This design was run with a modified .lib file in place of the original IHP SG13G2 PDK's. Gate delays, capacitances and power were changed (see the excerpt below), so these are not the results of the original IHP SG13G2. The PDK's .lef, .gds and wire RC files are unchanged.

[config.mk]
export PLATFORM = ihp-sg13g2
export DESIGN_NAME = float_to_fixed_pipe
export DESIGN_NICKNAME = d
export VERILOG_FILES = /design/src/rtl/float_fixed_pkg.sv /design/src/rtl/float_to_fixed_shift.sv /design/src/rtl/float_to_fixed_pipe.sv
export SDC_FILE = /design/constraint.sdc
export NUM_CORES = 1
export LEC_CHECK = 0
export BUFFER_PORTS_ARGS = -buffer_cell sg13g2_buf_1
export CAP_MARGIN = 20
export CELL_PAD_IN_SITES_DETAIL_PLACEMENT = 2
export CELL_PAD_IN_SITES_GLOBAL_PLACEMENT = 2
export CORE_MARGIN = 20
export CORE_UTILIZATION = 45
export CTS_CLUSTER_DIAMETER = 80
export DETAILED_ROUTE_END_ITERATION = 8
export GPL_TIMING_DRIVEN = 1
export HOLD_SLACK_MARGIN = 0.03
export LIB_FILES = /design/modified/sg13g2_stdcell_typ_1p20V_25C.lib
export PLACE_DENSITY_LB_ADDON = 0.1
export SYNTH_ARGS = -nofsm -noshare
export SYNTH_HDL_FRONTEND = slang
export SYNTH_HIERARCHICAL = 1
export SYNTH_SLANG_ARGS = --single-unit
[constraint.sdc]
create_clock -name Clk -period 4 [get_ports Clk]
set_input_delay 0.2 -clock Clk [delete_from_list [all_inputs] [get_ports Clk]]
set_output_delay 0.2 -clock Clk [all_outputs]
set_load 0.02 [all_outputs]
[src/rtl/float_fixed_pkg.sv]
// float_fixed_pkg: shared operand classes, shift-direction encoding and exponent bias
package float_fixed_pkg;
  typedef enum logic [2:0] {ZERO, DENORM, NORMAL, INF, NAN} floatClass_e;
  typedef enum logic {SH_LEFT = 1'b0, SH_RIGHT = 1'b1} shiftDir_e;
  function automatic int expBias(input int expBits);
    return (1 << (expBits - 1)) - 1;
  endfunction
endpackage

[src/rtl/float_to_fixed_shift.sv]
// float_to_fixed_shift: barrel shifter of the significand; ovf flags bits lost above FIXEDSIZE
module float_to_fixed_shift
  import float_fixed_pkg::*;
#(
  parameter int SIGBITS = 24,
  parameter int FIXEDSIZE = 32,
  parameter int AMTBITS = 20
) (
  input  logic [SIGBITS-1:0]   sig,
  input  shiftDir_e            dir,
  input  logic [AMTBITS-1:0]   amt,
  output logic [FIXEDSIZE-1:0] mag,
  output logic                 ovf
);
  localparam int EW = FIXEDSIZE + SIGBITS;
  logic [EW-1:0] wide;
  // A left shift of at least FIXEDSIZE pushes any set bit past the window even when wide wraps it out
  always_comb begin
    wide = dir == SH_LEFT ? EW'(sig) << amt : EW'(sig) >> amt;
    mag = wide[FIXEDSIZE-1:0];
    ovf = |wide[EW-1:FIXEDSIZE] | (dir == SH_LEFT & amt >= AMTBITS'(FIXEDSIZE) & |sig);
  end
endmodule

[src/rtl/float_to_fixed_pipe.sv]
// float_to_fixed_pipe: 3-stage float to signed fixed converter (classify, shift, sign/clamp).
// Define SATURATE_EN to clamp overflowed results instead of wrapping.
module float_to_fixed_pipe
  import float_fixed_pkg::*;
#(
  parameter int FLOATSIZE = 32,
  parameter int FIXEDSIZE = 32,
  parameter int RADIXPOINTSIZE = 6,
  parameter int EXPONENTBITS = 8,
  parameter int MANTISSABITS = 23
) (
  input  logic                      Clk,
  input  logic                      Rst_n,
  input  logic                      InValid,
  output logic                      OutReady,
  input  logic [FLOATSIZE-1:0]      InFloat,
  input  logic [RADIXPOINTSIZE-1:0] InRadixPoint,
  output logic                      OutValid,
  input  logic                      InReady,
  output logic [FIXEDSIZE-1:0]      OutFixed,
  output logic                      OutOverflow,
  output logic                      OutInvalid
);
  localparam int BIAS = expBias(EXPONENTBITS);
  localparam int SHW = EXPONENTBITS + RADIXPOINTSIZE + $clog2(MANTISSABITS + 1) + 2;
  localparam logic [FIXEDSIZE-1:0] MAXPOS = {1'b0, {(FIXEDSIZE - 1){1'b1}}};
  localparam logic [FIXEDSIZE-1:0] MINNEG = {1'b1, {(FIXEDSIZE - 1){1'b0}}};
  logic [EXPONENTBITS-1:0] expField, effExp;
  logic [MANTISSABITS-1:0] mantField;
  logic [SHW-1:0] shiftVal, inAmt;
  floatClass_e inCls;
  shiftDir_e inDir;
  logic s1Valid, s1Sign;
  floatClass_e s1Cls;
  logic [MANTISSABITS:0] s1Sig;
  shiftDir_e s1Dir;
  logic [SHW-1:0] s1Amt;
  logic [FIXEDSIZE-1:0] shMag;
  logic shOvf;
  logic s2Valid, s2Sign, s2Ovf;
  floatClass_e s2Cls;
  logic [FIXEDSIZE-1:0] s2Mag, signedMag, resFixed;
  logic magOvf, resOvf;
  // One global advance: the whole pipe freezes whenever the result register is blocked
  assign OutReady = ~OutValid | InReady;
  always_comb begin
    expField = InFloat[FLOATSIZE-2 -: EXPONENTBITS];
    mantField = InFloat[MANTISSABITS-1:0];
    effExp = expField == '0 ? EXPONENTBITS'(1) : expField;
    shiftVal = SHW'(effExp) + SHW'(InRadixPoint) - SHW'(BIAS + MANTISSABITS);
    inDir = (~shiftVal[SHW-1] & |shiftVal) ? SH_LEFT : SH_RIGHT;
    inAmt = inDir == SH_LEFT ? shiftVal : -shiftVal;
    inCls = expField == '0 ? (mantField == '0 ? ZERO : DENORM) :
            &expField ? (mantField == '0 ? INF : NAN) : NORMAL;
  end
  always_ff @(posedge Clk or negedge Rst_n) begin
    if (!Rst_n) begin
      s1Valid <= 1'b0;
      s1Sign <= 1'b0;
      s1Cls <= ZERO;
      s1Sig <= '0;
      s1Dir <= SH_RIGHT;
      s1Amt <= '0;
    end else if (OutReady) begin
      s1Valid <= InValid;
      s1Sign <= InFloat[FLOATSIZE-1];
      s1Cls <= inCls;
      s1Sig <= {|expField, mantField};
      s1Dir <= inDir;
      s1Amt <= inAmt;
    end
  end
  float_to_fixed_shift #(
    .SIGBITS(MANTISSABITS + 1),
    .FIXEDSIZE(FIXEDSIZE),
    .AMTBITS(SHW)
  ) u_shift (
    .sig(s1Sig),
    .dir(s1Dir),
    .amt(s1Amt),
    .mag(shMag),
    .ovf(shOvf)
  );
  always_ff @(posedge Clk or negedge Rst_n) begin
    if (!Rst_n) begin
      s2Valid <= 1'b0;
      s2Sign <= 1'b0;
      s2Cls <= ZERO;
      s2Mag <= '0;
      s2Ovf <= 1'b0;
    end else if (OutReady) begin
      s2Valid <= s1Valid;
      s2Sign <= s1Sign;
      s2Cls <= s1Cls;
      s2Mag <= shMag;
      s2Ovf <= shOvf;
    end
  end
  // A magnitude of exactly 2^(FIXEDSIZE-1) is representable only when negative
  always_comb begin
    magOvf = s2Ovf | (s2Mag[FIXEDSIZE-1] & (~s2Sign | |s2Mag[FIXEDSIZE-2:0]));
    resOvf = s2Cls == INF | (s2Cls != NAN & magOvf);
    signedMag = s2Sign ? -s2Mag : s2Mag;
`ifdef SATURATE_EN
    resFixed = s2Cls == NAN ? '0 : resOvf ? (s2Sign ? MINNEG : MAXPOS) : signedMag;
`else
    resFixed = (s2Cls == NAN | s2Cls == INF) ? '0 : signedMag;
`endif
  end
  always_ff @(posedge Clk or negedge Rst_n) begin
    if (!Rst_n) begin
      OutValid <= 1'b0;
      OutFixed <= '0;
      OutOverflow <= 1'b0;
      OutInvalid <= 1'b0;
    end else if (OutReady) begin
      OutValid <= s2Valid;
      OutFixed <= resFixed;
      OutOverflow <= resOvf;
      OutInvalid <= s2Cls == NAN;
    end
  end
endmodule
[ihp-sg13g2_excerpts/config.mk]
# Excerpt of ihp-sg13g2/config.mk
# A value set with ?= is a default, which the design's own settings replace.
export DONT_USE_CELLS += \
sg13g2_lgcp_1 \
sg13g2_sighold \
sg13g2_slgcp_1 \
sg13g2_dfrbp_2
export IO_PLACER_V ?= Metal2
export IO_PLACER_H ?= Metal3
export MIN_ROUTING_LAYER    ?= Metal2
export MAX_ROUTING_LAYER    ?= Metal5
[ihp-sg13g2_excerpts/tech.lef]
# Excerpt of ihp-sg13g2/lef/sg13g2_tech.lef
LAYER Metal1
  TYPE ROUTING ;
  DIRECTION HORIZONTAL ;
  PITCH 0.42 ;
  WIDTH 0.16 ;
END Metal1
LAYER Metal2
  TYPE ROUTING ;
  DIRECTION VERTICAL ;
  PITCH 0.48 ;
  WIDTH 0.20 ;
END Metal2
LAYER Metal3
  TYPE ROUTING ;
  DIRECTION HORIZONTAL ;
  PITCH 0.42 ;
  WIDTH 0.20 ;
END Metal3
LAYER Metal4
  TYPE ROUTING ;
  DIRECTION VERTICAL ;
  PITCH 0.48 ;
  WIDTH 0.20 ;
END Metal4
LAYER Metal5
  TYPE ROUTING ;
  DIRECTION HORIZONTAL ;
  PITCH 0.42 ;
  WIDTH 0.20 ;
END Metal5
# Excerpt of ihp-sg13g2/lef/sg13g2_stdcell.lef
SITE CoreSite
  CLASS CORE ;
  SIZE 0.48 BY 3.78 ;
END CoreSite
[ihp-sg13g2_excerpts/setRC.tcl]
# Excerpt of ihp-sg13g2/setRC.tcl
# Resistance in kohm and capacitance in pF, per um of wire. Final timing uses extracted values instead.
set_layer_rc -layer Metal2 -resistance 2.53519E-03 -capacitance 1.69121E-04
set_layer_rc -layer Metal3 -resistance 1.54329E-03 -capacitance 1.82832E-04
set_layer_rc -layer Metal4 -resistance 6.31424E-04 -capacitance 1.66454E-04
set_layer_rc -layer Metal5 -resistance 6.84051E-04 -capacitance 8.57431E-05
set_wire_rc -signal -resistance 2.07259E-03 -capacitance 1.73072E-04
set_wire_rc -clock -resistance 2.48603E-03 -capacitance 1.44812E-04
[ihp-sg13g2_excerpts/modified/cells.lib]
/* Modified .lib (not the original IHP SG13G2 values) */
/* An excerpt, not the whole library; the values are the modified ones that the flow read. It holds,
   for a selection of cell families, the type with the most instances after synthesis (run 1). Some
   cells of the worst setup path after layout (run 1) are included. Some of that path's arcs have
   their delay table, with only the index points near the path's slews and loads. Where several
   tables fit an arc's edges, the slowest sets its delay; tables that set no delay on this path are
   left out. The other tables are samples, cut to their first index points. Other cells, attributes
   and tables are omitted. */
/* /design/modified/sg13g2_stdcell_typ_1p20V_25C.lib (modified) */
library (sg13g2_stdcell_typ_1p20V_25C) {
  delay_model : table_lookup;
  capacitive_load_unit (1,pf);
  leakage_power_unit : "1pW";
  time_unit : "1ns";
  voltage_unit : "1V";
  nom_voltage : 1.2;
  power_lut_template (POWER_7x7ds1) {
    variable_1 : input_transition_time;
    variable_2 : total_output_net_capacitance;
  }
  lu_table_template (TIMING_DELAY_7x7ds1) {
    variable_1 : input_net_transition;
    variable_2 : total_output_net_capacitance;
  }
  power_lut_template (passive_POWER_7x1ds1) {
    variable_1 : input_transition_time;
  }
  cell (sg13g2_a21o_1) {
    area : 12.7008;
    pin (X) {
      direction : "output";
      function : "((A1*A2)+B1)";
      max_capacitance : 0.3;
      timing () {
        related_pin : "B1";
        timing_sense : positive_unate;
        timing_type : combinational;
        when : "(A1 * !A2)";
        cell_fall (TIMING_DELAY_7x7ds1) {
          index_1 ("0.0186, 0.0966");
          index_2 ("0.001, 0.0234, 0.039");
          values ( \
            "0.0937458, 0.160943, 0.198329", \
            "0.127452, 0.195036, 0.232753" \
          );
        }
      }
    }
    pin (A1) {
      direction : "input";
      capacitance : 0.00187513;
      rise_capacitance : 0.00186989;
      fall_capacitance : 0.00188038;
    }
    pin (A2) {
      direction : "input";
      capacitance : 0.00193706;
      rise_capacitance : 0.00196746;
      fall_capacitance : 0.00190666;
    }
    pin (B1) {
      direction : "input";
      capacitance : 0.00181582;
      rise_capacitance : 0.00186021;
      fall_capacitance : 0.00177144;
    }
  }
  cell (sg13g2_a21oi_1) {
    area : 9.072;
    cell_leakage_power : 129.359;
    pin (Y) {
      direction : "output";
      function : "!((A1*A2)+B1)";
      max_capacitance : 0.3;
    }
    pin (A1) {
      direction : "input";
      capacitance : 0.0020796;
      rise_capacitance : 0.00206028;
      fall_capacitance : 0.00209892;
    }
    pin (A2) {
      direction : "input";
      capacitance : 0.00210415;
      rise_capacitance : 0.00213612;
      fall_capacitance : 0.00207218;
    }
    pin (B1) {
      direction : "input";
      capacitance : 0.00198602;
      rise_capacitance : 0.00203467;
      fall_capacitance : 0.00193738;
    }
  }
  cell (sg13g2_and2_1) {
    area : 9.072;
    cell_leakage_power : 231.185;
    pin (X) {
      direction : "output";
      function : "(A*B)";
      max_capacitance : 0.3;
      timing () {
        related_pin : "A";
        timing_sense : positive_unate;
        timing_type : combinational;
        cell_rise (TIMING_DELAY_7x7ds1) {
          index_1 ("0.0186, 0.0966, 0.174");
          index_2 ("0.001, 0.0234, 0.039");
          values ( \
            "0.079557, 0.162098, 0.214542", \
            "0.118185, 0.201894, 0.254246", \
            "0.143533, 0.228234, 0.280858" \
          );
        }
      }
    }
    pin (A) {
      direction : "input";
      capacitance : 0.00195777;
      rise_capacitance : 0.00195916;
      fall_capacitance : 0.00195637;
    }
    pin (B) {
      direction : "input";
      capacitance : 0.00195281;
      rise_capacitance : 0.00199391;
      fall_capacitance : 0.00191171;
    }
  }
  cell (sg13g2_buf_1) {
    area : 7.2576;
    cell_leakage_power : 158.856;
    pin (X) {
      direction : "output";
      function : "A";
      max_capacitance : 0.3;
      timing () {
        related_pin : "A";
        timing_sense : positive_unate;
        timing_type : combinational;
        cell_fall (TIMING_DELAY_7x7ds1) {
          index_1 ("0.0186, 0.0966");
          index_2 ("0.0234, 0.039, 0.0648");
          values ( \
            "0.084155, 0.111364, 0.156131", \
            "0.110866, 0.138126, 0.18293" \
          );
        }
      }
    }
    pin (A) {
      direction : "input";
      capacitance : 0.00149384;
      rise_capacitance : 0.0015132;
      fall_capacitance : 0.00147447;
    }
  }
  cell (sg13g2_dfrbpq_1) {
    area : 48.9888;
    cell_leakage_power : 469.675;
    pin (Q) {
      direction : "output";
      function : "IQ";
      max_capacitance : 0.3;
      timing () {
        related_pin : "CLK";
        timing_sense : non_unate;
        timing_type : rising_edge;
        cell_fall (TIMING_DELAY_7x7ds1) {
          index_1 ("0.0186, 0.0966");
          index_2 ("0.001, 0.0234, 0.039");
          values ( \
            "0.215999, 0.292765, 0.341223", \
            "0.268652, 0.345594, 0.394244" \
          );
        }
      }
    }
    pin (CLK) {
      direction : "input";
      capacitance : 0.00229883;
      rise_capacitance : 0.00246456;
      fall_capacitance : 0.00210549;
      internal_power () {
        rise_power (passive_POWER_7x1ds1) {
          index_1 ("0.0186, 0.0966, 0.174");
          values ( \
            "0.0125934, 0.012153, 0.0121831" \
          );
        }
      }
    }
    pin (D) {
      direction : "input";
      capacitance : 0.00117828;
      rise_capacitance : 0.00116991;
      fall_capacitance : 0.00118667;
    }
    pin (RESET_B) {
      direction : "input";
      capacitance : 0.00422193;
      rise_capacitance : 0.00423017;
      fall_capacitance : 0.00421506;
    }
    ff (IQ,IQN) {
      clear : "RESET_B'";
      clocked_on : "CLK";
      next_state : "D";
    }
  }
  cell (sg13g2_inv_1) {
    area : 5.4432;
    cell_leakage_power : 77.4939;
    pin (Y) {
      direction : "output";
      function : "!(A)";
      max_capacitance : 0.3;
      timing () {
        related_pin : "A";
        timing_sense : negative_unate;
        timing_type : combinational;
        cell_rise (TIMING_DELAY_7x7ds1) {
          index_1 ("0.0186, 0.0966");
          index_2 ("0.001, 0.0234, 0.039");
          values ( \
            "0.0168631, 0.0696155, 0.105072", \
            "0.0326634, 0.104451, 0.14132" \
          );
        }
      }
    }
    pin (A) {
      direction : "input";
      capacitance : 0.00252336;
      rise_capacitance : 0.0025689;
      fall_capacitance : 0.00247782;
    }
  }
  cell (sg13g2_mux2_1) {
    area : 18.144;
    cell_leakage_power : 248.802;
    pin (X) {
      direction : "output";
      function : "(!S*A0)+(S*A1)";
      max_capacitance : 0.3;
      timing () {
        related_pin : "A0";
        timing_sense : positive_unate;
        timing_type : combinational;
        cell_rise (TIMING_DELAY_7x7ds1) {
          index_1 ("0.0186, 0.0966");
          index_2 ("0.001, 0.0234");
          values ( \
            "0.0909821, 0.172309", \
            "0.13188, 0.213591" \
          );
        }
      }
      internal_power () {
        related_pin : "S";
        rise_power (POWER_7x7ds1) {
          index_1 ("0.0186, 0.0966, 0.174");
          index_2 ("0.001, 0.0234");
          values ( \
            "0.0108921, 0.0113488", \
            "0.0107825, 0.0112161", \
            "0.0107451, 0.0110937" \
          );
        }
      }
    }
    pin (A0) {
      direction : "input";
      capacitance : 0.00214102;
      rise_capacitance : 0.00217372;
      fall_capacitance : 0.00210832;
    }
    pin (A1) {
      direction : "input";
      capacitance : 0.00222115;
      rise_capacitance : 0.00225371;
      fall_capacitance : 0.00218859;
    }
    pin (S) {
      direction : "input";
      capacitance : 0.00388874;
      rise_capacitance : 0.00392437;
      fall_capacitance : 0.0038531;
    }
  }
  cell (sg13g2_nand2_1) {
    area : 7.2576;
    cell_leakage_power : 124.306;
    pin (Y) {
      direction : "output";
      function : "!(A*B)";
      max_capacitance : 0.3;
      timing () {
        related_pin : "B";
        timing_sense : negative_unate;
        timing_type : combinational;
        cell_fall (TIMING_DELAY_7x7ds1) {
          index_1 ("0.0966, 0.174");
          index_2 ("0.001, 0.0234");
          values ( \
            "0.0817813, 0.226132", \
            "0.101341, 0.269012" \
          );
        }
      }
    }
    pin (A) {
      direction : "input";
      capacitance : 0.00196243;
      rise_capacitance : 0.0019908;
      fall_capacitance : 0.00193407;
    }
    pin (B) {
      direction : "input";
      capacitance : 0.00202512;
      rise_capacitance : 0.0021053;
      fall_capacitance : 0.00194494;
    }
  }
  cell (sg13g2_nor2_1) {
    area : 7.2576;
    cell_leakage_power : 77.1189;
    pin (Y) {
      direction : "output";
      function : "!(A+B)";
      max_capacitance : 0.3;
    }
    pin (A) {
      direction : "input";
      capacitance : 0.0022501;
      rise_capacitance : 0.00222901;
      fall_capacitance : 0.00227119;
    }
    pin (B) {
      direction : "input";
      capacitance : 0.0021601;
      rise_capacitance : 0.00221465;
      fall_capacitance : 0.00210555;
    }
  }
  cell (sg13g2_nor4_2) {
    area : 21.7728;
    pin (Y) {
      direction : "output";
      function : "!(A+B+C+D)";
      max_capacitance : 0.6;
      timing () {
        related_pin : "C";
        timing_sense : negative_unate;
        timing_type : combinational;
        cell_rise (TIMING_DELAY_7x7ds1) {
          index_1 ("0.0186, 0.0966");
          index_2 ("0.001, 0.0468");
          values ( \
            "0.105213, 0.421482", \
            "0.13244, 0.451523" \
          );
        }
      }
    }
    pin (A) {
      direction : "input";
      capacitance : 0.00426157;
      rise_capacitance : 0.00421234;
      fall_capacitance : 0.0043108;
    }
    pin (B) {
      direction : "input";
      capacitance : 0.0042307;
      rise_capacitance : 0.00421786;
      fall_capacitance : 0.00424353;
    }
    pin (C) {
      direction : "input";
      capacitance : 0.00419732;
      rise_capacitance : 0.00421811;
      fall_capacitance : 0.00417654;
    }
    pin (D) {
      direction : "input";
      capacitance : 0.00409514;
      rise_capacitance : 0.00423182;
      fall_capacitance : 0.00395845;
    }
  }
  cell (sg13g2_o21ai_1) {
    area : 9.072;
    cell_leakage_power : 210.222;
    pin (Y) {
      direction : "output";
      function : "!((A1+A2)*B1)";
      max_capacitance : 0.3;
      timing () {
        related_pin : "A1";
        timing_sense : negative_unate;
        timing_type : combinational;
        cell_rise (TIMING_DELAY_7x7ds1) {
          index_1 ("0.0186, 0.0966, 0.174");
          index_2 ("0.001, 0.0234");
          values ( \
            "0.0728572, 0.243753", \
            "0.10393, 0.279075", \
            "0.124134, 0.309304" \
          );
        }
      }
      internal_power () {
        related_pin : "B1";
        rise_power (POWER_7x7ds1) {
          index_1 ("0.0186, 0.0966");
          index_2 ("0.001, 0.0234, 0.039");
          values ( \
            "0.00203685, 0.00265452, 0.00264535", \
            "0.00185239, 0.00237064, 0.00241751" \
          );
        }
      }
    }
    pin (A1) {
      direction : "input";
      capacitance : 0.00273096;
      rise_capacitance : 0.00280599;
      fall_capacitance : 0.00265593;
    }
    pin (A2) {
      direction : "input";
      capacitance : 0.00270589;
      rise_capacitance : 0.00285731;
      fall_capacitance : 0.00255446;
    }
    pin (B1) {
      direction : "input";
      capacitance : 0.0025998;
      rise_capacitance : 0.00267269;
      fall_capacitance : 0.00252691;
    }
  }
  cell (sg13g2_or2_1) {
    area : 9.072;
    cell_leakage_power : 97.6607;
    pin (X) {
      direction : "output";
      function : "(A+B)";
      max_capacitance : 0.3;
    }
    pin (A) {
      direction : "input";
      capacitance : 0.00185156;
      rise_capacitance : 0.00184448;
      fall_capacitance : 0.00185864;
    }
    pin (B) {
      direction : "input";
      capacitance : 0.00172284;
      rise_capacitance : 0.00176172;
      fall_capacitance : 0.00168395;
    }
  }
  cell (sg13g2_or4_1) {
    area : 14.5152;
    pin (X) {
      direction : "output";
      function : "(A+B+C+D)";
      max_capacitance : 0.3;
      timing () {
        related_pin : "B";
        timing_sense : positive_unate;
        timing_type : combinational;
        cell_fall (TIMING_DELAY_7x7ds1) {
          index_1 ("0.0186, 0.0966, 0.174");
          index_2 ("0.001, 0.0234");
          values ( \
            "0.203084, 0.300449", \
            "0.232793, 0.330334", \
            "0.254976, 0.3532" \
          );
        }
      }
    }
    pin (A) {
      direction : "input";
      capacitance : 0.00194089;
      rise_capacitance : 0.00195076;
      fall_capacitance : 0.00193101;
    }
    pin (B) {
      direction : "input";
      capacitance : 0.00187286;
      rise_capacitance : 0.00189919;
      fall_capacitance : 0.00184654;
    }
    pin (C) {
      direction : "input";
      capacitance : 0.00184829;
      rise_capacitance : 0.00188653;
      fall_capacitance : 0.00181007;
    }
    pin (D) {
      direction : "input";
      capacitance : 0.00178672;
      rise_capacitance : 0.00186493;
      fall_capacitance : 0.00170851;
    }
  }
  cell (sg13g2_tielo) {
    area : 7.2576;
    cell_leakage_power : 72.8885;
    pin (L_LO) {
      direction : "output";
      function : "0";
    }
  }
  cell (sg13g2_xor2_1) {
    area : 14.5152;
    cell_leakage_power : 345.608;
    pin (X) {
      direction : "output";
      function : "(A^B)";
      max_capacitance : 0.3;
      timing () {
        related_pin : "A";
        timing_sense : non_unate;
        timing_type : combinational;
        cell_rise (TIMING_DELAY_7x7ds1) {
          index_1 ("0.0186, 0.0966");
          index_2 ("0.001, 0.0234, 0.039");
          values ( \
            "0.0645988, 0.209734, 0.309136", \
            "0.0960736, 0.246144, 0.34587" \
          );
        }
      }
    }
    pin (A) {
      direction : "input";
      capacitance : 0.0053431;
      rise_capacitance : 0.00540669;
      fall_capacitance : 0.0052795;
    }
    pin (B) {
      direction : "input";
      capacitance : 0.00477612;
      rise_capacitance : 0.0048516;
      fall_capacitance : 0.00470064;
    }
  }
}
(results with the modified .lib)
# After elaboration in Yosys (flattened, before gate mapping)
# Index checks and enable logic that the tools add are counted.
# W data, S select, Z words.
[totals]
ff_bits = 124
latch_bits = 0
ram_bits = 0
romBits = 0
inputBits = 42
output_inout_bits = 36
word_cells = 58
mem_count = 0
[op_classes]
addsub = 4
n_mul = 0
n_div = 0
n_lt_le_gt_ge = 1
eq_ne = 3
shifts = 2
mux = 10
bitwise_logic = 15
n_reduce_logical = 8
[ops]
columns = ["operator", "n"]
rows = [
  ["$mux W32", 2],
  ["$mux W56", 1],
  ["$shl A24 B21 Y56", 1],
  ["$shr A24 B21 Y56", 1],
  ["$reduce_or A24 Y1", 2],
  ["$neg A32 Y32", 1],
  ["$reduce_or A31 Y1", 1],
  ["$logic_not A23 Y1", 1],
  ["$ge A21 B6 Y1 const B", 1],
  ["$mux W21", 1],
  ["$neg A21 Y21", 1],
  ["$reduce_or A21 Y1", 1],
  ["$sub A9 B8 Y10 const B", 1],
  ["$add A8 B6 Y9", 1],
  ["$mux W3", 3],
  ["$logic_not A8 Y1", 1],
  ["$mux W8", 1],
  ["$reduce_and A8 Y1", 1],
  ["$reduce_or A8 Y1", 1],
  ["$or A1 B1 Y1", 6],
  ["$and A1 B1 Y1", 5],
  ["$not A1 Y1", 4],
  ["$eq A3 B2 Y1 const B", 1],
  ["$eq A3 B3 Y1 const B", 1],
  ["2 further kinds", 3],
]

# Longest topological paths before layout
# Gate-level depths: netlist (run 1).
[logic_depth]
depth_word = 7
mapped_depth = 16
depth_no_buf = 11

# By module
# Netlist (run 1), hierarchy kept.
[by_module_without_submodules]
columns = ["module", "n_inst", "cells_each", "area_per_inst_um2"]
rows = [
  ["float_to_fixed_pipe", 1, 575, 10539.7],
  ["float_to_fixed_shift", 1, 540, 6890.4],
]

# Worst setup path before layout (run 1)
# Ideal clock, no wire load.
[synth_timing]
path_type = "input to register"
start = "input port InFloat[29]"
end = "register s1Amt[2]"
arrival_time_ns = 1.830
path_slack_ns = 1.999
cell_stages = 15
path_cell_list = "buf_2 nor4_2 a21oi_2 a22oi_1 buf_2 mux2_2 o21ai_1 nand3b_1 buf_1 nand3_1 buf_4 a21oi_2 a221oi_1 and4_1 nor3_2"
[synth_between]
elab_chain_cells = 7
word_cells_on_any_way = 9
classes_between = "3 x add/sub; 2 x mux; 2 x bitwise; 2 x reduce/logical"
[synth_lines]
columns = ["item", "line_no", "text"]
rows = [
  ["from (decl)", "float_to_fixed_pipe.sv:16", "input logic [FLOATSIZE-1:0] InFloat,"],
  ["$logic_not A8 Y1", "float_to_fixed_pipe.sv:49", "effExp = expField == '0 ? EXPONENTBITS'(1) : expField;"],
  ["$mux W8 (*)", "float_to_fixed_pipe.sv:49", ""],
  ["$add A8 B6 Y9 (*)", "float_to_fixed_pipe.sv:50", "shiftVal = SHW'(effExp) + SHW'(InRadixPoint) - SHW'(BIAS + MANTISSABITS);"],
  ["$sub A9 B8 Y10 (*)", "float_to_fixed_pipe.sv:50", ""],
  ["branches (longest 2 deep; another with $neg A21 Y21)", "-", ""],
  ["$mux W21 (*)", "float_to_fixed_pipe.sv:52", "inAmt = inDir == SH_LEFT ? shiftVal : -shiftVal;"],
  ["to (signal assigned)", "float_to_fixed_pipe.sv:70", "s1Amt <= inAmt;"],
  ["to (decl)", "float_to_fixed_pipe.sv:37", "logic [SHW-1:0] s1Amt;"],
]
# Every way passes the cells marked *.
# A chain may end at the register's enable or synchronous reset.

# Final worst setup path (run 1)
[layout_timing]
start = "register s2Mag[0]"
end = "register OutOverflow"
[layout_between]
elab_chain_cells = 6
[layout_lines]
columns = ["item", "line_no", "text"]
rows = [
  ["from (decl)", "float_to_fixed_pipe.sv:42", "logic [FIXEDSIZE-1:0] s2Mag, signedMag, resFixed;"],
  ["from (signal assigned)", "float_to_fixed_pipe.sv:95", "s2Mag <= shMag;"],
  ["$reduce_or A31 Y1", "float_to_fixed_pipe.sv:101", "magOvf = s2Ovf | (s2Mag[FIXEDSIZE-1] & (~s2Sign | |s2Mag[FIXEDSIZE-2:0]));"],
  ["$or A1 B1 Y1", "float_to_fixed_pipe.sv:101", ""],
  ["$and A1 B1 Y1", "float_to_fixed_pipe.sv:101", ""],
  ["$or A1 B1 Y1", "float_to_fixed_pipe.sv:101", ""],
  ["$and A1 B1 Y1", "float_to_fixed_pipe.sv:102", "resOvf = s2Cls == INF | (s2Cls != NAN & magOvf);"],
  ["$or A1 B1 Y1", "float_to_fixed_pipe.sv:102", ""],
  ["to (signal assigned)", "float_to_fixed_pipe.sv:119", "OutOverflow <= resOvf;"],
  ["to (decl)", "float_to_fixed_pipe.sv:21", "output logic OutOverflow,"],
]
# Every way passes these cells.

# Use of the excerpt's cells after synthesis (run 1)
[synth_cells_by_type]
columns = ["cell", "n", "total_area_um2"]
rows = [
  ["mux2_1", 174, 3157.1],
  ["dfrbpq_1", 111, 5437.8],
  ["o21ai_1", 101, 916.3],
  ["nand2_1", 100, 725.8],
  ["buf_1", 85, 616.9],
  ["nor2_1", 75, 544.3],
  ["a21oi_1", 47, 426.4],
  ["xor2_1", 24, 348.4],
  ["inv_1", 23, 125.2],
  ["and2_1", 21, 190.5],
  ["a21o_1", 13, 165.1],
  ["or2_1", 11, 99.8],
  ["nor4_2", 9, 196.0],
  ["or4_1", 5, 72.6],
  ["tielo", 1, 7.3],
  ["other types (25)", 315, 4400.8],
  ["total", 1115, 17430.0],
]

# Slew, load and delay along the final worst setup path (run 1)
# With extracted wires. A load is pins plus wire; the timer also models wire resistance, so a delay can differ from the table's value at that load.
[layout_launch]
path_type = "register to register"
launch_clock_arrival_ns = 0.1949
[layout_path_arcs]
columns = ["cell", "pins", "edge_in_out", "input_wire_delay_ns", "input_transition_ns", "fanout", "load_cap_pF", "arc_delay_ns"]
rows = [
  ["dfrbpq_1", "CLK->Q", "rise->fall", 0.0000, 0.0194, 6, 0.0244, 0.2962],
  ["or4_1", "B->X", "fall->fall", 0.0006, 0.1131, 3, 0.0120, 0.2853],
  ["nor4_2", "D->Y", "fall->rise", 0.0002, 0.0783, 3, 0.0120, 0.1699],
  ["nand4_1", "D->Y", "rise->fall", 0.0002, 0.1848, 1, 0.0020, 0.1868],
  ["buf_1", "A->X", "fall->fall", 0.0000, 0.0965, 6, 0.0302, 0.1220],
  ["nor4_2", "C->Y", "fall->rise", 0.0011, 0.0778, 3, 0.0150, 0.2234],
  ["nand3b_1", "B->Y", "rise->fall", 0.0002, 0.2111, 4, 0.0162, 0.2960],
  ["nor4_2", "D->Y", "fall->rise", 0.0001, 0.2378, 2, 0.0076, 0.1820],
  ["nor2b_1", "B_N->Y", "rise->rise", 0.0001, 0.1710, 2, 0.0154, 0.2419],
  ["nand2_1", "B->Y", "rise->fall", 0.0004, 0.1676, 1, 0.0049, 0.1287],
  ["nand3b_1", "B->Y", "fall->rise", 0.0000, 0.0836, 1, 0.0032, 0.0819],
  ["a21oi_1", "A2->Y", "rise->fall", 0.0000, 0.0602, 1, 0.0036, 0.0735],
  ["a21o_1", "B1->X", "fall->fall", 0.0000, 0.0572, 1, 0.0017, 0.1125],
]
[layout_capture]
arrival_time_ns = 2.5978
required_time_ns = 4.0369
path_slack_ns = 1.4391

(results with the modified .lib)
==> impl_results.md, run 1 <==
* Status: finished with violations
* Failing checks: fanout limit
* Dominant synthesized flop cell: dfrbpq_1
* Clk slew on worst S/H paths at 0.02 ns
* H-tree Lvls at 4
* Fillers at 2460
* Number of global-route vias before repair at 9148
* Placed Instance Area at 17590 um^2
* Cell variety after synth at 40
* CP dominant cell by count: nor4_2
* Hold_sp: InFloat[31]
* DRT iter0 DRCs at 560
* Die width at 236.8 um
* Clock latency on the worst-skew pair at 0.21 ns
* Diodes inserted at 0
* Synthesized area at 17430 um^2
* Final setup viols at 0
* Final core occ at 48.51%
* Worst slew margin at 82.09%
* R2r startpoint: s2Mag[0]$_DFFE_PN0P_
* Most common cell in the netlist: mux2_1
* Total GRT Usage at 10.14%
* Worst Hold Class: in2reg
* CP arrival at 2.60 ns
* Cell area after layout at 18360 um^2
* Pre-CTS setup slack at 1.432 ns
* Syn Inst Count at 1115
* Nets@finish at 1258
* Cts hold-fix bufs at 0
* RSZ-0062 raised after global routing: no
* CTS tree: done
* Clock Skew at 0.01693 ns
* Top post-synthesis cells by count: mux2_1 (174), dfrbpq_1 (111), o21ai_1 (101), nand2_1 (100), buf_1 (85)
* Gates resized, CTS repair at 0
* DP Cell Count at 1197
* Antenna-violating nets left at 0
* Via density at 7.059
* Clock Sinks at 111
* Metal3 WL at 18000 um
* RePlAce Congestion at 0.5320
* Antenna violations before repair at 0
* Share of cells above drive strength 1 at 4.198%
* Slowest cell delay on critical path at 0.30 ns
* Layout Cells excl Fill at 1215
* Static leakage at 1596 nW
* Peak VDD IR at 11.62 mV
* Launch point of the worst path: s2Mag[0]$_DFFE_PN0P_
* WL Metal2 at 22910 um
* Sequential fraction of the synthesis area at 31.20%
* FMAX at 390.5 MHz
* Die Span Y at 236.8 um
* Area of the core at 37850 um^2
* PwrDens at 292.1 nW/um^2
* Clock Tree Buf Depth at 2
* CP Launch Type: flop
* Setup TNS at 0 ns
* DR WL Metal4 at 1555 um
* Worst Max-Slew Pin Slew at 0.4492 ns
* Drt pass-1 iters at 4
* CP max-delay cell: dfrbpq_1
* Die ar. at 56080 um^2
* Avg WL per Cell at 34.96 um
* Yosys Warn Count at 4
* Final Hold Viols at 0
* Synth top area cells: dfrbpq_1 (31%), mux2_1 (18%), o21ai_1 (5.3%)
* Seq cells post-synth at 111
* Global-route wire length before repair at 65250 um
* Synthesized area per cell at 15.63 um^2
* Max-fanout violation count at 1
* Setup CP Type: reg2reg
* Worst Setup End Kind: flop
* Gr ovfl total at 0
* Tap Count at 0
* Final worst setup slack at 1.439 ns
* Routed WL at 42480 um
* Crit-path max FO at 6
* Final Max Slew Viols at 0
* Largest net degree at the start of global routing at 17
* Synthesis-to-finish area growth at 5.319%
* Root Buffer Master: buf_8
* WP data required at 4.04 ns
* Ports at 78
* IO buf count at 77
* DRC errors left at 0
* Area share of the leading cell type in the synthesized netlist at 31.20%
* Area leader, netlist: dfrbpq_1
* Initial Util at 46.06%
* Site Rows at 51
* Clock buffer count from CTS at 17
* DP Wirelength at 34630 um
* Max-cap violations at 0
* Post-CTS Setup Repair Bufs at 0
* Min Clock Period, post-route at 2.561 ns
* Crit-path cells: or4_1 > nor4_2 > nand4_1 > buf_1 > nor4_2 > nand3b_1 > nor4_2 > nor2b_1 > nand2_1 > nand3b_1 > a21oi_1 > a21o_1
* Tcrit/Tclk final at 64.02%
* Vias at 8577
==> state kept, by name, indices dropped and copies added (netlist names), 3 cells and up <==
name and count:
OutFixed 32, s2Mag 32, s1Sig 24, s1Amt 8, s1Cls 3, s2Cls 3
==> kinds of logic after synthesis <==
group | synth area share (%)
AO/OA/AOI/OAI | 11.14
XOR/XNOR | 3.831
buffers and inverters | 8.952
AND/OR/NAND/NOR | 20.90
multiplexers | 23.93
other | 0.04164
flip-flops | 31.20
==> worst paths after layout <==
path,to,slack (ns),cells after the start
max,OutOverflow$_DFFE_PN0P_,1.44,12
min,s1Sign$_DFFE_PN0P_,0.22,2
max reg2reg,OutOverflow$_DFFE_PN0P_,1.44,12
min reg2reg,OutFixed[24]$_DFFE_PN0P_,0.37,2
max in group asynchronous,s2Mag[11]$_DFFE_PN0P_,2.73,8
min in group asynchronous,s1Sig[5]$_DFFE_PN0P_,0.27,1
==> critical path: cells and delay by family, from the launching register on <==
family	cells	cell delay, ns
buffers and inverters	1	0.12
flip-flops	1	0.30
AO/OA/AOI/OAI	2	0.18
AND/OR/NAND/NOR	9	1.80
==> per-layer routing <==
metal   track usage [%]  share of wire, %  up-vias
Metal5                0             0.035        -
Metal1                -                 -     4248
Metal3            15.06                42      207
Metal4           0.2974               3.7        2
Metal2            26.43                54     4120
==> power breakdown <==
group / total (mW) / switching (mW) / internal [mW]
clock: 1.35 / 0.276 / 1.07
combinational: 1.97 / 0.878 / 1.09
sequential: 2.05 / 0.0907 / 1.96
==> stage by stage <==
stage,hold WS [ns],power [mW]
after detailed placement,0.3690,4.010
after global routing,0.2000,5.586
final,0.2212,5.363
after floorplan,0.3358,3.644
after CTS,0.1971,5.374
after global placement,0.3620,3.974
==> placed cells by master (no fill, tap or decap), types with 4 or more instances in the layout <==
cell type	n
buf_1	206
mux2_1	174
dfrbpq_1	111
o21ai_1	101
nand2_1	100
nor2_1	75
a21oi_1	47
nor4_1	36
nand3_1	32
nor3_1	26
xor2_1	24
a22oi_1	24
mux4_1	24
inv_1	23
xnor2_1	22
nor2b_1	21
and2_1	21
nand2b_1	16
buf_16	16
a21o_1	13
tielo	13
or2_1	11
nand4_1	10
nor4_2	9
a221oi_1	9
and4_1	6
nor2_2	6
nor3_2	6
or4_1	5
or3_1	5
mux2_2	5
and3_1	5
nand3b_1	4
==> final cells by class <==
cell class	instances	area, um^2	area share (%)
Clock buffer	18	763.9	4.161
Tie cell	13	94.35	0.5139
Sequential cell	111	5438	29.62
Inverter	24	132.5	0.7215
Multi-Input combinational cell	842	10430	56.79
Timing Repair Buffer	207	1504	8.193
(Power assumes the default switching activity.)
==> run 2, diff against run 1 <==
ABC_AREA = 1   (was unset)
CORE_UTILIZATION = 34   (was 45)
clock period = 2.2 ns   (was 4 ns; I/O delays follow)
(results with the modified .lib)
==> run 2 against run 1 <==
The run ends with fanout limit, setup timing unresolved; global-route usage is 0.70 points lower; non-clock buffer count up 144; cell count grew 33%; sequential share of layout area down 0.84 points.
==> impl_results.md, run 2 <==
* Status: finished with violations
* Failing checks: fanout limit, setup timing
* Yosys Warn Count at 4
* Clk slew on worst S/H paths at 0.02 ns
* Layout Cells excl Fill at 1622
* Antenna violations before repair at 0
* Drt pass-1 iters at 5
* R2r startpoint: s2Mag[0]$_DFFE_PN0P_
* Clock Sinks at 111
* Metal2 GRT Util at 22.49%
* Clock Skew at 0.01798 ns
* H-tree Lvls at 4
* Diodes inserted at 0
* CTS tree: done
* Die Span Y at 256.5 um
* Pre-CTS setup slack at -0.07247 ns
* Reg2reg end: OutFixed[9]$_DFFE_PN0P_
* Most common cell in the netlist: nor2_1
* Multi-input gate area at 8820 um^2
* Worst Hold Endpoint: s1Sig[0]$_DFFE_PN0P_
* Peak VDD IR at 11.43 mV
* Tcrit/Tclk final at 115.2%
* Grt peak-use layer: Metal2
* Root Buffer Master: buf_8
* CP max-delay cell: dfrbpq_2
* Cts hold-fix bufs at 0
* Ports at 78
* DP Wirelength at 39110 um
* Synthesis-to-finish area growth at 18.63%
* Final Max Slew Viols at 0
* Setup CP Type: reg2reg
* Sequential fraction of the synthesis area at 34.11%
* Worst Setup End Kind: flop
* Max-cap violations at 0
* Reg2Reg Depth at 30
* Antenna-violating nets left at 0
* Largest regs: OutFixed x32, s2Mag x32, s1Sig x24
* Die width at 256.5 um
* Synthesized area per cell at 12.14 um^2
* Tap Count at 0
* RSZ-0062 raised after global routing: yes
* Total GRT Usage at 9.442%
* Clock buffer count from CTS at 17
* Static leakage at 2129 nW
* Synth top area cells: dfrbpq_1 (34%), a21oi_1 (12%), nor2_1 (11%)
* Die ar. at 65820 um^2
* Site Rows at 56
* Share of cells above drive strength 1 at 10.42%
* IO buf count at 77
* Total Power at 11.85 mW
* PwrDens at 626.5 nW/um^2
* Syn Inst Count at 1313
* Crit-path max FO at 3
* Seq cells post-synth at 111
* Nets@finish at 1665
* Gr ovfl total at 0
* Initial Util at 34.87%
* Final setup viols at 9
* Via density at 5.879
* Routed WL at 47800 um
* Worst Hold Class: in2reg
* Number of global-route vias before repair at 10210
* Cell variety after synth at 34
* Largest net degree at the start of global routing at 17
* Clock Tree Buf Depth at 2
* Vias at 9535
* Final worst setup slack at -0.3354 ns
* Max-fanout violation count at 1
* Reg area at 5443 um^2
* Worst Max-Slew Pin Slew at 0.3594 ns
* Slowest cell delay on critical path at 0.25 ns
* Final core occ at 41.37%
* CP Launch Type: flop
* Global-route wire length before repair at 71830 um
* Worst slew margin at 85.67%
* Avg WL per Cell at 29.47 um
* DRC errors left at 0
* Hold Path Cell Cnt at 3
* DP Cell Count at 1561
* Area leader, netlist: dfrbpq_1
* Commonest non-fill, non-tap cell in the layout: buf_1
* Area of the core at 45720 um^2
* CP arrival at 2.57 ns
* Final Hold Viols at 0
* Clock latency on the worst-skew pair at 0.20 ns
* DRT iter0 DRCs at 434
* Metal4 Use GR at 0%
* Top post-synthesis cells by count: nor2_1 (232), a21oi_1 (217), inv_1 (193), dfrbpq_1 (111), nand2_1 (91)
* RePlAce Congestion at 0.5023
* Min Clock Period, post-route at 2.535 ns
* Most frequent cells in the layout: buf_1 (315), nor2_1 (219), a21oi_1 (204), inv_1 (192), dfrbpq_1 (108)
* Area share of the leading cell type in the synthesized netlist at 34.11%
* Hold_sp: InFloat[0]
* FF-to-FF setup slack at -0.34 ns
* Synthesized area at 15940 um^2
* Dominant synthesized flop cell: dfrbpq_1
* Fillers at 3307
* CP dominant cell by count: buf_1
* FMAX at 394.4 MHz
* Metal3 usage at 15.93%
* WP data required at 2.24 ns
run 2: changes by cell type after synthesis, sizes merged, moves of 33 or more:
cell | previous run | this run
mux2 | 179 | 30
a21oi | 50 | 229
buf | 137 | 84
nor4 | 45 | 12
inv | 24 | 196
nor2 | 81 | 270
run 2: worst max path at each step:
stage | from | endpoint | slack (ns)
floorplan | s2Mag[1]$_DFFE_PN0P_ | OutOverflow$_DFFE_PN0P_ | 0.36
global placement | InFloat[27] | s1Amt[7]$_DFFE_PN0P_ | -0.07
CTS | s2Mag[1]$_DFFE_PN0P_ | OutOverflow$_DFFE_PN0P_ | -0.04
global route | s2Mag[1]$_DFFE_PN0P_ | OutFixed[9]$_DFFE_PN0P_ | -0.53
finish | s2Mag[0]$_DFFE_PN0P_ | OutFixed[9]$_DFFE_PN0P_ | -0.34
detailed placement | InFloat[29] | s1Amt[7]$_DFFE_PN0P_ | -0.07
run 2: worst max-delay path: cells and delay by family, from the launching register on:
kind,cells,cell delay [ns]
buffers and inverters,22,1.19
and+or+nand+nor,5,0.56
xor gates and xnor gates,1,0.13
DFF,1,0.25
AOI/OAI and AO/OA,2,0.23
run 2: power by group:
group / total (mW) / internal (mW) / switching, mW
sequential: 4.41 / 4.13 / 0.279
clock: 2.49 / 1.95 / 0.537
combinational: 4.95 / 2.44 / 2.51
total: 11.8 / 8.52 / 3.32
run 2: logic make-up after synthesis:
| group | count (synthesis) | share of synthesized area, % |
|---|---|---|
| simple gates | 499 | 26.16 |
| compound gates | 354 | 21.20 |
| buf+inv | 280 | 11.61 |
| flops | 111 | 34.11 |
| xor+xnor | 38 | 3.460 |
| mux | 30 | 3.415 |
| other cells | 1 | 0.04553 |
run 2: area by class of cell:
class	instances	area share, %
Timing Repair Buffer	351	13.89
Sequential cell	111	28.78
Tie cell	25	0.9593
Multi-Input combinational cell	921	46.63
Clock buffer	18	4.039
Inverter	196	5.698
run 2: what timing repair did:
item,in CTS,in global routing
resized for setup,1,47
endpoints found under the setup margin,2,22
pin swaps,1,25
setup buffers,1,44
run 2: metrics by stage:
stage               hold slack [ns]  area, um^2  setup TNS [ns]
finish                       0.1075       18910          -1.711
global route                0.06421       18910          -4.219
CTS                         0.08814       18400        -0.04002
detailed placement           0.3008       17630        -0.07247
global placement             0.2937       17630        -0.07355
floorplan                    0.2398       16120               0
run 2: metal layers:
metal   vias up  routed length, um
Metal1     4944                  -
Metal2     4462              25140
Metal3      129              21970
Metal4        0                688
Metal5        -                  0
==> run 3, diff against run 2 <==
CORE_ASPECT_RATIO = 1.5   (was unset)
RECOVER_POWER = 100   (was unset)
(results with the modified .lib)
==> run 3 against run 2 <==
The flow still finishes with violations (fanout limit, setup timing); sequential cell count did not move; clock skew decreased by 0.0093 ns; cell area grew 3.7%; sequential power hardly changed; first-iteration DRC count is 38% higher; largest power group unchanged.
==> impl_results.md, run 3 (synthesis results as in run 2) <==
* Switching power share of the total at 27.23%
* RePlAce Congestion at 0.5155
* WP data required at 2.24 ns
* Antenna-violating nets left at 0
* Static leakage at 2106 nW
* Peak VDD IR at 10.74 mV
* CP max-delay cell: dfrbpq_2
* Drt pass-1 iters at 5
* Final hold slack at 0.08600 ns
* Final Hold Viols at 0
* Diodes inserted at 0
* R2r startpoint: s2Mag[0]$_DFFE_PN0P_
* Crit-path cells: nor2_2 > nand3_1 > buf_2 > nor3_2 > nand2_2 > nor4_2 > buf_1 > nand3_1 > nor2_2 > buf_2 > inv_4 > nor2_2 > nand2_2 > inv_2 > nand3_1 > buf_2 > buf_2 > nor2_2 > nor2_2 > xnor2_1 > a22oi_1 > inv_1
* DRC errors left at 0
* IO buf count at 77
* H-tree Lvls at 4
* Most frequent cells in the layout: buf_1 (347), nor2_1 (204), inv_1 (192), a21oi_1 (189), dfrbpq_1 (109)
* Max-cap violations at 0
* Flop pwr share at 36.4%
* Routed WL at 46630 um
* Worst Hold Class: in2reg
* Crit-path max FO at 3
* Layout Cells excl Fill at 1676
* Number of global-route vias before repair at 10020
* Ports at 78
* Clock buffer count from CTS at 17
* Initial Util at 34.61%
* Gr ovfl total at 0
* Hold Path Cell Cnt at 3
* RSZ-0062 raised after global routing: yes
* Root Buffer Master: buf_8
* Tap Count at 0
* Max-fanout violation count at 1
* Vias at 9760
* Worst slew margin at 84.53%
* Die Span Y at 305.2 um
* Largest regs: OutFixed x32, s2Mag x32, s1Sig x24
* Worst Max-Slew Pin Slew at 0.3880 ns
* Hold_sp: InFloat[17]
* Comb pwr share at 43.5%
* Global-route wire length before repair at 69930 um
* Nets@finish at 1719
* CP dominant cell by count: nor2_2
* Die width at 216.8 um
* Internal power at 8.762 mW
* Reg2reg end: OutFixed[30]$_DFFE_PN0P_
* CTS tree: done
* DP Wirelength at 39000 um
* Die ar. at 66170 um^2
* Via density at 5.823
* Site Rows at 69
* Status: finished with violations
* Total GRT Usage at 9.232%
* Clock Tree Buf Depth at 2
* Failing checks: fanout limit, setup timing
* Worst Hold Endpoint: s1Sig[17]$_DFFE_PN0P_
* Min Clock Period, post-route at 2.212 ns
* FMAX at 452.1 MHz
* Area of the core at 46070 um^2
* Worst Setup End Kind: flop
* Setup CP Type: reg2reg
* Commonest non-fill, non-tap cell in the layout: buf_1
* Setup TNS at -0.01698 ns
* Synthesis-to-finish area growth at 23.02%
* Largest net degree at the start of global routing at 17
* Final setup viols at 2
* Final worst setup slack at -0.01190 ns
* PwrDens at 614.0 nW/um^2
* FF-to-FF setup slack at -0.01 ns
* DRT iter0 DRCs at 600
* CP Launch Type: flop
* Slowest cell delay on critical path at 0.26 ns
* Final Max Slew Viols at 0
* DP Cell Count at 1607
* Clock share of power at 20.2%
* Tcrit/Tclk final at 100.5%
* Antenna violations before repair at 0
* Share of cells above drive strength 1 at 14.56%
* CP arrival at 2.25 ns
* Sw power at 3.279 mW
* Clock Sinks at 111
* Clock Skew at 0.008634 ns
* Reg2Reg Depth at 22
* Clk slew on worst S/H paths at 0.02 ns
* Clock latency on the worst-skew pair at 0.20 ns
* Avg WL per Cell at 27.82 um
==> run 3: cell types whose count changed in the layout (fill, tap and decap cells not counted), sizes merged <==
cell	before	now
buf	369	423
==> run 3: final cells by class <==
type / count / area, um^2
Multi-Input combinational cell: 921 / 9076
Sequential cell: 111 / 5441
Timing Repair Buffer: 405 / 3074
Inverter: 196 / 1078
Fill cell: 3351 / 26460
Tie cell: 25 / 181.4
Clock buffer: 18 / 763.9
==> run 3: repair_timing <==
item | 4_1_cts | 5_1_grt
hold buffers | 0 | 0
setup endpoints to repair | 6 | 47
pin swaps | 4 | 41
gates resized for setup | 3 | 103
setup buffers | 17 | 40
==> run 3: how the worst max path moves through the flow <==
stage | from | endpoint | slack, ns
2_1_floorplan | s2Mag[1]$_DFFE_PN0P_ | OutOverflow$_DFFE_PN0P_ | 0.36
3_3_place_gp | s1Amt[7]$_DFFE_PN0P_ | s2Ovf$_DFFE_PN0P_ | 0.01
3_5_place_dp | s1Amt[7]$_DFFE_PN0P_ | s2Mag[4]$_DFFE_PN0P_ | -0.04
4_1_cts | s2Mag[0]$_DFFE_PN0P_ | OutFixed[12]$_DFFE_PN0P_ | 0.0009
5_1_grt | s2Mag[0]$_DFFE_PN0P_ | OutFixed[31]$_DFFE_PN0P_ | -0.22
6_report | s2Mag[0]$_DFFE_PN0P_ | OutFixed[30]$_DFFE_PN0P_ | -0.01
==> run 3: critical path, delay by kind of cell (launching register included) <==
kind | cells | cell delay [ns]
buffers and inverters | 8 | 0.47
xor gates and xnor gates | 1 | 0.11
AOI/OAI and AO/OA | 1 | 0.08
DFF | 1 | 0.26
and+or+nand+nor | 12 | 1.14
==> run 3: per-stage QoR <==
step / utilization [%] / setup slack (ns) / instance area [um^2] / total power [mW]
after global placement: 39.04 / 0.009590 / 17990 / 9.185
after floorplan: - / 0.3635 / 16120 / 7.251
final: 42.57 / -0.01190 / 19610 / 12.04
after global routing: 42.57 / -0.2224 / 19610 / 12.80
after detailed placement: 39.04 / -0.04350 / 17990 / 9.299
after CTS: 41.01 / 0.0008737 / 18890 / 11.82
==> run 3: metal layers <==
metal   share of wire, %  wire, um  GRT usage [%]
Metal2                61     28310          26.83
Metal3                34     15950          11.39
Metal5                 0         0              0
Metal4               5.1      2366         0.5925
==> run 3: power by group through the flow <==
stage	Combinational (mW)	Sequential [mW]	Clock, mW
finish	5.23	4.38	2.43
global route	5.79	4.45	2.56
CTS	4.96	4.38	2.47
detailed placement	4.90	4.40	0
global placement	4.80	4.38	0
floorplan	2.78	4.47	0
